### src/rtl/alu_pkg.sv
// Shared definitions for the pipelined ALU: opcode encodings, FSM state
// encoding and bit positions inside the registered flag vector.
package alu_pkg;

  localparam logic [2:0] OP_ADD  = 3'b000;
  localparam logic [2:0] OP_SUB  = 3'b001;
  localparam logic [2:0] OP_AND  = 3'b010;
  localparam logic [2:0] OP_OR   = 3'b011;
  localparam logic [2:0] OP_XOR  = 3'b100;
  localparam logic [2:0] OP_SLL  = 3'b101;
  localparam logic [2:0] OP_SRL  = 3'b110;
  localparam logic [2:0] OP_PASS = 3'b111;

  typedef enum logic {
    ST_IDLE  = 1'b0,
    ST_SHIFT = 1'b1
  } state_t;

  localparam int FLG_Z = 0;
  localparam int FLG_C = 1;
  localparam int FLG_N = 2;
  localparam int FLG_V = 3;

endpackage

### src/rtl/alu_core.sv
// Combinational datapath for the single-cycle ALU operations.
// Produces result, carry/borrow and signed overflow. Shift opcodes fall
// through to "result = a, carry = 0", which is exactly the amount-0 shift.
// Optional macro ALU_SAT_EN: unsigned saturation of ADD/SUB results.
module alu_core
  import alu_pkg::*;
#(
  parameter int WIDTH = 8
) (
  input  logic [WIDTH-1:0] a,
  input  logic [WIDTH-1:0] b,
  input  logic [2:0]       opcode,
  output logic [WIDTH-1:0] res,
  output logic             carry,
  output logic             ovf
);

  logic [WIDTH:0]          sum_ext;
  logic [WIDTH:0]          dif_ext;
  logic signed [WIDTH-1:0] a_s;
  logic signed [WIDTH-1:0] b_s;
  logic signed [WIDTH-1:0] sum_s;
  logic signed [WIDTH-1:0] dif_s;
  logic                    ovf_add;
  logic                    ovf_sub;

  assign sum_ext = {1'b0, a} + {1'b0, b};
  assign dif_ext = {1'b0, a} - {1'b0, b};
  assign a_s     = $signed(a);
  assign b_s     = $signed(b);
  assign sum_s   = $signed(sum_ext[WIDTH-1:0]);
  assign dif_s   = $signed(dif_ext[WIDTH-1:0]);

  // Two's-complement overflow: operands agree (ADD) or differ (SUB) in sign
  // and the result sign differs from a.
  assign ovf_add = ((a_s < 0) == (b_s < 0)) && ((sum_s < 0) != (a_s < 0));
  assign ovf_sub = ((a_s < 0) != (b_s < 0)) && ((dif_s < 0) != (a_s < 0));

`ifdef ALU_SAT_EN
  // Clamp to all ones on unsigned carry-out.
  function automatic logic [WIDTH-1:0] sat_add(input logic [WIDTH:0] s);
    return s[WIDTH] ? '1 : s[WIDTH-1:0];
  endfunction

  // Clamp to zero on unsigned borrow.
  function automatic logic [WIDTH-1:0] sat_sub(input logic [WIDTH:0] d);
    return d[WIDTH] ? '0 : d[WIDTH-1:0];
  endfunction
`endif

  // Operation select; carry always reports the raw carry/borrow.
  always_comb begin
    res   = a;
    carry = 1'b0;
    ovf   = 1'b0;
    case (opcode)
      OP_ADD: begin
`ifdef ALU_SAT_EN
        res = sat_add(sum_ext);
`else
        res = sum_ext[WIDTH-1:0];
`endif
        carry = sum_ext[WIDTH];
        ovf   = ovf_add;
      end
      OP_SUB: begin
`ifdef ALU_SAT_EN
        res = sat_sub(dif_ext);
`else
        res = dif_ext[WIDTH-1:0];
`endif
        carry = dif_ext[WIDTH];
        ovf   = ovf_sub;
      end
      OP_AND:  res = a & b;
      OP_OR:   res = a | b;
      OP_XOR:  res = a ^ b;
      OP_PASS: res = a;
      default: res = a;
    endcase
  end

endmodule

### src/rtl/alu_pipe.sv
// Pipelined ALU with valid/ready handshake and a one-entry output register.
// Single-cycle ops complete with latency 1; SLL/SRL iterate one bit per
// cycle under a two-state FSM and complete N+1 cycles after accept.
// Optional macro ALU_SAT_EN (handled in alu_core): saturating ADD/SUB.
module alu_pipe
  import alu_pkg::*;
#(
  parameter  int WIDTH = 8,
  localparam int SHW   = $clog2(WIDTH)
) (
  input  logic             clk,
  input  logic             rst,
  input  logic             in_valid,
  output logic             in_ready,
  input  logic [WIDTH-1:0] a,
  input  logic [WIDTH-1:0] b,
  input  logic [2:0]       opcode,
  output logic             out_valid,
  input  logic             out_ready,
  output logic [WIDTH-1:0] result,
  output logic             zero_flag,
  output logic             carry_flag,
  output logic             neg_flag,
  output logic             ovf_flag
);

  state_t           state_p1;
  logic [WIDTH-1:0] sh_val_p1;
  logic [SHW-1:0]   sh_cnt_p1;
  logic             sh_left_p1;
  logic             vld_p1;
  logic [WIDTH-1:0] result_p1;
  logic [3:0]       flags_p1;

  logic [WIDTH-1:0] core_res;
  logic             core_carry;
  logic             core_ovf;
  logic [SHW-1:0]   amt;
  logic             is_shift;
  logic             accept;
  logic             start_shift;
  logic             load_now;
  logic             shift_last;
  logic [WIDTH-1:0] sh_next;
  logic             sh_bit;
  logic [WIDTH-1:0] ld_res;
  logic             ld_carry;
  logic             ld_ovf;

  alu_core #(.WIDTH(WIDTH)) u_core (
    .a      (a),
    .b      (b),
    .opcode (opcode),
    .res    (core_res),
    .carry  (core_carry),
    .ovf    (core_ovf)
  );

  assign amt         = b[SHW-1:0];
  assign is_shift    = (opcode == OP_SLL) || (opcode == OP_SRL);
  assign in_ready    = !rst && (state_p1 == ST_IDLE) && (!vld_p1 || out_ready);
  assign accept      = in_valid && in_ready;
  assign start_shift = accept && is_shift && (amt != '0);
  assign load_now    = accept && !start_shift;
  assign shift_last  = (state_p1 == ST_SHIFT) && (sh_cnt_p1 == SHW'(1));

  // One-bit shift step and the bit it pushes out.
  always_comb begin
    if (sh_left_p1) begin
      sh_next = {sh_val_p1[WIDTH-2:0], 1'b0};
      sh_bit  = sh_val_p1[WIDTH-1];
    end else begin
      sh_next = {1'b0, sh_val_p1[WIDTH-1:1]};
      sh_bit  = sh_val_p1[0];
    end
  end

  // Select what the output register captures: final shift step or core result.
  always_comb begin
    ld_res   = core_res;
    ld_carry = core_carry;
    ld_ovf   = core_ovf;
    if (shift_last) begin
      ld_res   = sh_next;
      ld_carry = sh_bit;
      ld_ovf   = 1'b0;
    end
  end

  // ---- stage p1: FSM ----
  // Control FSM: IDLE accepts work, SHIFT runs the iterative shifter.
  always_ff @(posedge clk) begin
    if (rst) begin
      state_p1 <= ST_IDLE;
    end else begin
      case (state_p1)
        ST_IDLE:  if (start_shift) state_p1 <= ST_SHIFT;
        ST_SHIFT: if (shift_last)  state_p1 <= ST_IDLE;
        default:  state_p1 <= ST_IDLE;
      endcase
    end
  end

  // Shifter working registers; only meaningful while state is SHIFT.
  always_ff @(posedge clk) begin
    if (accept) begin
      sh_val_p1  <= a;
      sh_cnt_p1  <= amt;
      sh_left_p1 <= (opcode == OP_SLL);
    end else if (state_p1 == ST_SHIFT) begin
      sh_val_p1 <= sh_next;
      sh_cnt_p1 <= sh_cnt_p1 - SHW'(1);
    end
  end

  // ---- stage p1: output register ----
  // One-entry output buffer: load on completion, hold under backpressure.
  always_ff @(posedge clk) begin
    if (rst) begin
      vld_p1    <= 1'b0;
      result_p1 <= '0;
      flags_p1  <= '0;
    end else if (load_now || shift_last) begin
      vld_p1          <= 1'b1;
      result_p1       <= ld_res;
      flags_p1[FLG_Z] <= (ld_res == '0);
      flags_p1[FLG_C] <= ld_carry;
      flags_p1[FLG_N] <= ld_res[WIDTH-1];
      flags_p1[FLG_V] <= ld_ovf;
    end else if (out_ready) begin
      vld_p1 <= 1'b0;
    end
  end

  assign out_valid  = vld_p1;
  assign result     = result_p1;
  assign zero_flag  = flags_p1[FLG_Z];
  assign carry_flag = flags_p1[FLG_C];
  assign neg_flag   = flags_p1[FLG_N];
  assign ovf_flag   = flags_p1[FLG_V];

endmodule

### config.mk
export PLATFORM = ihp-sg13g2
export DESIGN_NAME = alu_pipe
export DESIGN_NICKNAME = d
export VERILOG_FILES = /design/src/rtl/alu_pkg.sv /design/src/rtl/alu_core.sv /design/src/rtl/alu_pipe.sv
export SDC_FILE = /design/constraint.sdc
export NUM_CORES = 1
export LEC_CHECK = 0
export ABC_AREA = 1
export ABC_CLOCK_PERIOD_IN_PS = 2400
export BUFFER_PORTS_ARGS = -buffer_cell sg13g2_buf_1
export CAP_MARGIN = 20
export CORE_AREA = 20 20 117 120
export CTS_BUF_LIST = sg13g2_buf_2
export DETAILED_ROUTE_END_ITERATION = 8
export DIE_AREA = 0 0 137 140
export HOLD_SLACK_MARGIN = 0.1
export PLACE_DENSITY = 0.64
export SLEW_MARGIN = 20
export SYNTH_ARGS = -nofsm -noshare
export SYNTH_HDL_FRONTEND = slang
export SYNTH_HIERARCHICAL = 1
export SYNTH_SLANG_ARGS = --single-unit
### constraint.sdc
create_clock -name clk -period 2.4 [get_ports clk]
set_input_delay 0.48 -clock clk [delete_from_list [all_inputs] [get_ports clk]]
set_output_delay 0.48 -clock clk [all_outputs]
set_load 0.1 [all_outputs]
==> results.toml, run 1 <==
[run_status]
status = "completed"

[power_and_ir_drop]
cellLeakagePower_nw = 297
ir_worst_vdd_mv = 1.87
p_per_area_nw_per_um2 = 250
p_total_mw = 1.15

[grt]
busiest_layer = "Metal2"
grt_pass1_vias = 2369
track_usage_pct = 6.18
grt_pass1_wl_um = 13800
use_metal3_pct = 10.2
grt_util_metal4_pct = 0
use_metal2_pct = 15.2
grt_start_max_net_pins = 9
antenna_found_initial = 0
grt_overflow_total = 0

[cts]
cts_setup_buffers = 0
numCtsBuffers = 5
root_buffer = "buf_2"
clock_latency_ps = 210
cts_tree = "built"
htreeDepth = 2
clock-sinks = 25
cts-resized-gates = 0
cts.reportedPaths.clkPinSlew_ps = 80
clock_path_buffers = 2
postCtsHoldBufs = 0

[floorplan]
row_count = 25
chipWidth_um = 137
start_util_pct = 45.3
placeableCoreArea_um2 = 9120
die_h_um = 140
dieArea_um2 = 19200
io_pins = 37
nWellTaps = 0

[yosys]
synth_seq_area_share_pct = 29.7
yosys.area.top_type = "dfrbpq_1"
synthesis.area_um2 = 4130
synth_cell_type_count = 27
synth_area_leaders = "dfrbpq_1, nand2_1, nand3_1"
syn_area_per_cell_um2 = 11.6
synth_top_area_share_pct = 29.7
ys_ff_latch = 25
ys_warn_count = 4
syn_inst = 355

[timing]
drv_fanout = 0
clock_skew_ps = 14.6
finalSetupViolCount = 0
finalHoldViolations = 0
fmax_mhz = 487
post-route-period-util_pct = 85.6
worst_pin_slew_ps = 424
relSlewSlack_pct = 83.1
tns_ps = 0
min_period_ps = 2050
rsz0062_at_grt = "false"
slew_violations = 0

[setup_path]
arrival_ps = 2150
r2r_end = "flags_p1[3]"
cp-startpoint = "b[0]"
crit_type = "primary input to flop"
reg2reg_from = "state_p1"
crit_fanout = 5
start_kind = "primary input"
regToRegSetupSlack_ps = 940
crit_end = "flags_p1[0]"
required_ps = 2490
end_kind = "flop"
ff2ff_path_depth = 10

[routing]
first_iter_violations = 72
viasPerCell = 5.63
ant_nets = 0
wirelength_um = 8540
dr.pass1.iters = 4
drc = 0
wire_per_inst_um = 20.0
dr_total_vias = 2398

[place]
dp_hpwl_um = 7040
numPortBuffers = 36
placed_cells = 418
gp_congestion = 0.525

[final_layout]
final_cell_mix = "nand2_1, inv_1, buf_1, nand3_1, nor2_1"
final_util_pct = 50.2
areaGrowthSynthToFinish_pct = 11.0
stdcell_count = 426
diodes = 0
num-fill-cells = 574
layout_commonest_cell = "nand2_1"
nets = 448
drive_above_1_share_pct = 11.7

[job]
drv_cap = 0

[hold_path]
hp-class = "flop to flop"
-- how the worst min path moves through the flow --
| stage | from | cells past startpoint | slack [ps] | end |
|---|---|---|---|---|
| finish | flags_p1[3] | 2 | 310 | flags_p1[3] |
| global route | flags_p1[3] | 2 | 340 | flags_p1[3] |
| CTS | flags_p1[3] | 2 | 320 | flags_p1[3] |
| detailed placement | flags_p1[3] | 2 | 300 | flags_p1[3] |
| global placement | flags_p1[3] | 2 | 290 | flags_p1[3] |
| floorplan | sh_val_p1[0] | 2 | 290 | sh_val_p1[0] |
-- cells by family after synthesis --
| group | after synthesis | share of synthesized area, % |
|---|---|---|
| other | 1 | 0.176 |
| buffers and inverters | 58 | 9.80 |
| XOR/XNOR | 4 | 1.41 |
| AND/OR/NAND/NOR | 212 | 45.9 |
| AO/OA/AOI/OAI | 55 | 13.1 |
| flip-flops | 25 | 29.7 |
-- sequential cells by signal (all words and copies together), names as in the netlist --
name and cells:
sh_val_p1 8, out_valid 1, state_p1 1, sh_cnt_p1 3, result 7, flags_p1 4, sh_left_p1 1
-- metrics by stage --
step / hold slack, ps / instance area (um2) / worst slack (ps)
floorplan: 291 / 4300 / 556
detailed placement: 296 / 4520 / 181
finish: 314 / 4580 / 345
CTS: 319 / 4580 / 403
global placement: 292 / 4520 / 176
global route: 339 / 4580 / 183
-- cells in the mapped netlist --
cell	instances
or3_1	1
buf_2	1
nor2b_1	3
a22oi_1	14
nor2b_2	10
nand4_1	1
a221oi_1	3
a21oi_1	17
tiehi	1
buf_8	3
inv_1	45
nor3_1	2
o21ai_1	21
nor2_2	1
nor2_1	27
nand2_1	83
buf_1	3
xnor2_1	4
nand2b_2	1
nand2_2	20
nand3b_1	5
buf_4	2
inv_2	4
nor3_2	9
nand2b_1	15
nand3_1	34
dfrbpq_1	25
-- critical path: stages --
cell and delay [ps]:
buf_1 150, nand2_2 120, o21ai_1 200, nand2b_2 90
nand2_2 40, nand2_2 60, nand3_1 60, nand2_2 80
nand2_2 40, nand3_1 140, nand2_2 80, nand2_2 50
nor2b_1 70, nor2b_1 50, nand2_1 50, inv_1 40
nand2_1 50, nand2_1 50, nand2_1 60, nor2_1 60
nand2_1 60, a21oi_1 60
-- final cells by class --
| class | count | area [um2] | area share (%) |
|---|---|---|---|
| multi-input combinational | 271 | 2490 | 54.4 |
| timing repair buffer | 48 | 348 | 7.60 |
| tie | 25 | 181 | 3.96 |
| clock inverter | 3 | 16.3 | 0.356 |
| inverter | 49 | 274 | 5.98 |
| sequential | 25 | 1220 | 26.7 |
| clock buffer | 5 | 45.4 | 0.990 |
-- metal layers --
metal | vias to the layer above | wire length (um)
Metal5 | - | 0
Metal4 | 0 | 180
Metal3 | 46 | 3990
Metal2 | 1068 | 4360
Metal1 | 1284 | -
-- power by group --
part           switching, mW  internal [mW]  total [mW]
combinational          0.244          0.116       0.360
clock                 0.0926         0.0458       0.139
sequential            0.0195          0.629       0.649
Note: power is estimated with default switching activity, not from simulation.
==> run 2, diff against run 1 <==
CORE_AREA = 20 20 122 115   (was 20 20 117 120)
DIE_AREA = 0 0 142 135   (was 0 0 137 140)
==> run 2 against run 1 <==
Non-clock buffer count unchanged. Cell count unchanged. Flip-flop and latch count unchanged. Critical path depth unchanged. Final area unchanged. Setup slack worse by 31 ps. Worst hold slack improved by 1.3 ps. Utilization is 0.62 points lower. Wire length is 2.3% higher. Highest routed layer unchanged.
==> results.toml, run 2 (same netlist as run 1, synthesis figures left out) <==
[timing]
relSlewSlack_pct = 83.0
finalHoldViolations = 0
slew_violations = 0
hold_ws_ps = 315
fmax_mhz = 479
clock_skew_ps = 15.9
post-route-period-util_pct = 86.9
rsz0062_at_grt = "false"
finalSetupViolCount = 0
min_period_ps = 2090
worst_pin_slew_ps = 427
tns_ps = 0
drv_fanout = 0

[grt]
antenna_found_initial = 0
grt_start_max_net_pins = 9
grt_pass1_wl_um = 14400
grt_overflow_total = 0
track_usage_pct = 6.57
grt_pass1_vias = 2419

[final_layout]
final_cell_mix = "nand2_1, inv_1, buf_1, nand3_1, nor2_1"
layout_commonest_cell = "nand2_1"
areaGrowthSynthToFinish_pct = 11.0
largest_register = "sh_val_p1"
diodes = 0
nets = 448
drive_above_1_share_pct = 11.7
design_area_um2 = 4580
largest_reg_flops = 8
stdcell_count = 426

[floorplan]
die_h_um = 135
row_count = 24
chipWidth_um = 142
dieArea_um2 = 19200
start_util_pct = 44.7
nWellTaps = 0
placeableCoreArea_um2 = 9230
io_pins = 37

[place]
dp_hpwl_um = 7240
placed_cells = 418
numPortBuffers = 36
placed_cell_area_um2 = 4520
gp_congestion = 0.504

[setup_path]
crit_family = "simple AND/OR/NAND/NOR gates"
cp_num_buf_inv = 2
start_kind = "primary input"
arrival_ps = 2170
max_stage_delay_ps = 200
crit_fanout = 5
crit_type = "primary input to flop"
cp_common_cell = "nand2_2"
end_kind = "flop"
path_cells = "buf_1, nand2_2, o21ai_1, nand2b_2, nand2_2, nand2_2, nand3_1, nand2_2, nand2_2, nand3_1, nand2_2, nand2_2, nor2b_1, nor2b_1, nand2_1, inv_1, nand2_1, nand2_1, nand2_1, nor2_1, nand2_1, a21oi_1"
cp_slowest_cell = "o21ai_1"
required_ps = 2480

[cts]
cts_setup_buffers = 0
root_buffer = "buf_2"
cts-resized-gates = 0
clock-sinks = 25
cts_tree = "built"
numCtsBuffers = 5
htreeDepth = 2
postCtsHoldBufs = 0
clock_latency_ps = 210
cts.reportedPaths.clkPinSlew_ps = 70
clock_path_buffers = 2

[routing]
drc = 0
wire_per_inst_um = 20.5
dr_total_vias = 2345
viasPerCell = 5.50
metal4WireLength_um = 173
dr.pass1.iters = 4
wl_metal3_um = 4170
first_iter_violations = 144
metal2_length_um = 4390
ant_nets = 0
wirelength_um = 8730

[power_and_ir_drop]
p_total_mw = 1.15
p_per_area_nw_per_um2 = 251
ir_worst_vdd_mv = 2.54
cellLeakagePower_nw = 299

[job]
drv_cap = 0

[hold_path]
hp-class = "flop to flop"

[run_status]
status = "completed"
-- run 2: cell counts in the layout (fill, tap and decap cells not counted) --
Identical to the previous run, type by type.
-- run 2: worst min-delay path: stages, from the launching register on --
cell	delay, ps
dfrbpq_1	200
nand2_1	40
a21oi_1	50
-- run 2: through the flow --
step | setup slack (ps) | util (%)
2_1_floorplan | 556 | -
3_3_place_gp | 162 | 49.0
3_5_place_dp | 116 | 49.0
4_1_cts | 330 | 49.6
5_1_grt | 123 | 49.6
6_report | 314 | 49.6
-- run 2: final timing paths --
path,start,to,slack [ps],depth (start not counted)
setup / recovery,b[0],flags_p1[0],310,22
hold / removal,flags_p1[3],flags_p1[3],320,2
setup reg to reg,state_p1,flags_p1[0],1050,11
hold reg to reg,flags_p1[3],flags_p1[3],320,2
-- run 2: routing by layer --
layer	global-route usage [%]	vias up	part of all wire, %
Metal3	10.8	37	48
Metal4	0	0	2.0
Metal1	-	1280	-
Metal5	0	-	0
Metal2	16.1	1028	50
-- run 2: cell type report --
type                    count  area, um2
clock inverters             3       16.3
clock buffers               5       45.4
inverters                  49        274
flip-flops and latches     25       1220
fillers                   603       4650
repair buffers             48        348
tie cells                  25        181
multi-input cells         271       2490
-- run 2: power by group --
group | total [mW] | internal (mW) | switching [mW]
logic | 0.363 | 0.116 | 0.247
clock network | 0.141 | 0.0459 | 0.0946
registers | 0.646 | 0.629 | 0.0173
total | 1.15 | 0.790 | 0.359
==> run 3, diff against run 2 <==
CORE_AREA = 20 20 136 128   (was 20 20 122 115)
DIE_AREA = 0 0 156 148   (was 0 0 142 135)
PLACE_DENSITY = 0.52   (was 0.64)
==> run 3 against run 2 <==
Die area increased by 20%. Via count decreased by 0.68%. Combinational power about the same. Non-clock buffer count decreased by 1. Utilization decreased by 11 points. Total power increased by 0.22%. Critical path type unchanged. Largest power group unchanged. Highest routed layer unchanged.
==> results.toml, run 3 (same netlist as run 1, synthesis figures left out) <==
[run_status]
status = "completed"

[final_layout]
layout_commonest_cell = "nand2_1"
largest_register = "sh_val_p1"
largest_reg_flops = 8
final_cell_mix = "nand2_1, inv_1, buf_1, nand3_1, nor2_1"
drive_above_1_share_pct = 11.8
design_area_um2 = 4570
diodes = 0
nets = 447
stdcell_count = 425
areaGrowthSynthToFinish_pct = 10.8

[timing]
min_period_ps = 1990
finalSetupViolCount = 0
relSlewSlack_pct = 82.8
fmax_mhz = 502
clock_skew_ps = 22.6
finalHoldViolations = 0
hold_ws_ps = 315
worst_pin_slew_ps = 432
drv_fanout = 0
post-route-period-util_pct = 83.0
tns_ps = 0
slew_violations = 0
rsz0062_at_grt = "false"

[grt]
track_usage_pct = 5.46
antenna_found_initial = 0
grt_start_max_net_pins = 9
grt_pass1_vias = 2483
grt_overflow_total = 0
grt_pass1_wl_um = 14600

[cts]
cts_setup_buffers = 0
cts_tree = "built"
clock_latency_ps = 220
numCtsBuffers = 5
clock_path_buffers = 2
cts-resized-gates = 0
postCtsHoldBufs = 0
cts.reportedPaths.clkPinSlew_ps = 100
clock-sinks = 25
root_buffer = "buf_2"
htreeDepth = 2

[setup_path]
r2r_end = "result[1]"
path_cells = "buf_1, nand2_2, o21ai_1, nand2b_2, nand2_2, nand2_2, nand3_1, nand2_2, nand2_2, nand3_1, nand2_2, nand2_2, nor2b_1, nor2b_1, nand2_1, inv_1, nand2_1, nand2_1, nand2_1, nor2_1, nand2_1, a21oi_1"
required_ps = 2510
max_stage_delay_ps = 190
crit_fanout = 5
reg2reg_from = "state_p1"
start_kind = "primary input"
cp_slowest_cell = "o21ai_1"
regToRegSetupSlack_ps = 1110
crit_type = "primary input to flop"
end_kind = "flop"
cp_common_cell = "nand2_2"
ff2ff_path_depth = 8
arrival_ps = 2100

[power_and_ir_drop]
p_int_mw = 0.790
p_seq_share_pct = 56.3
cellLeakagePower_nw = 453
p_switching_mw = 0.362
p_clk_share_pct = 12.5
ir_worst_vdd_mv = 4.23
p_per_area_nw_per_um2 = 252
p_sw_share_pct = 31.4
comb_power_share_pct = 31.2

[routing]
viasPerCell = 5.48
wire_per_inst_um = 21.0
drc = 0
first_iter_violations = 96
dr_total_vias = 2329
ant_nets = 0
wirelength_um = 8920
dr.pass1.iters = 4

[floorplan]
nWellTaps = 0
chipWidth_um = 156
placeableCoreArea_um2 = 11800
dieArea_um2 = 23100
start_util_pct = 35.0
io_pins = 37
die_h_um = 148
row_count = 27

[job]
drv_cap = 0

[hold_path]
holdPathStages = 2
holdCritStartpoint = "flags_p1[3]"
hp-class = "flop to flop"
hold_end = "flags_p1[3]"

[place]
placed_cells = 417
dp_hpwl_um = 7380
gp_congestion = 0.506
placed_cell_area_um2 = 4510
numPortBuffers = 36
==> run 3: changes by cell type in the layout (fill, tap and decap cells not counted) <==
cell	delta
buf_1	-1
==> run 3: metal layers <==
layer,vias to the layer above,wire length [um],track usage (%)
Metal2,1026,4450,12.5
Metal1,1278,-,-
Metal3,25,4300,9.61
Metal4,0,164,0
Metal5,-,0,0
==> run 3: worst max path at each step <==
stage / start / to / slack (ps)
global route: b[0] / flags_p1[0] / 180
CTS: b[0] / flags_p1[0] / 390
global placement: b[0] / flags_p1[0] / 150
floorplan: a[0] / flags_p1[0] / 560
finish: b[0] / flags_p1[0] / 410
detailed placement: b[0] / flags_p1[0] / 150
==> run 3: layout make-up <==
cell class              instances  area, um2
inverters                      49        274
clock buffers                   5       45.4
multi-input cells             271       2490
tie cells                      25        181
clock inverters                 3       16.3
repair buffers                 47        341
fillers                       841       7230
flip-flops and latches         25       1220
==> run 3: worst max-delay path, delay by kind of cell <==
kind            cells  cell delay [ps]
compound gates      2              250
buf+inv             2              150
simple gates       18             1220
==> run 3: power groups by stage <==
stage               Combinational (mW)  Clock (mW)  Sequential, mW
detailed placement               0.359           0           0.663
finish                           0.360       0.144           0.649
global placement                 0.361           0           0.662
floorplan                        0.239           0           0.707
CTS                              0.360       0.150           0.649
global route                     0.403       0.166           0.654
==> run 3: per-stage QoR <==
step	worst slack, ps	utilization (%)	power [mW]
2_1_floorplan	556	-	0.946
3_3_place_gp	150	38.2	1.02
3_5_place_dp	153	38.2	1.02
4_1_cts	393	38.7	1.16
5_1_grt	179	38.7	1.22
6_report	408	38.7	1.15
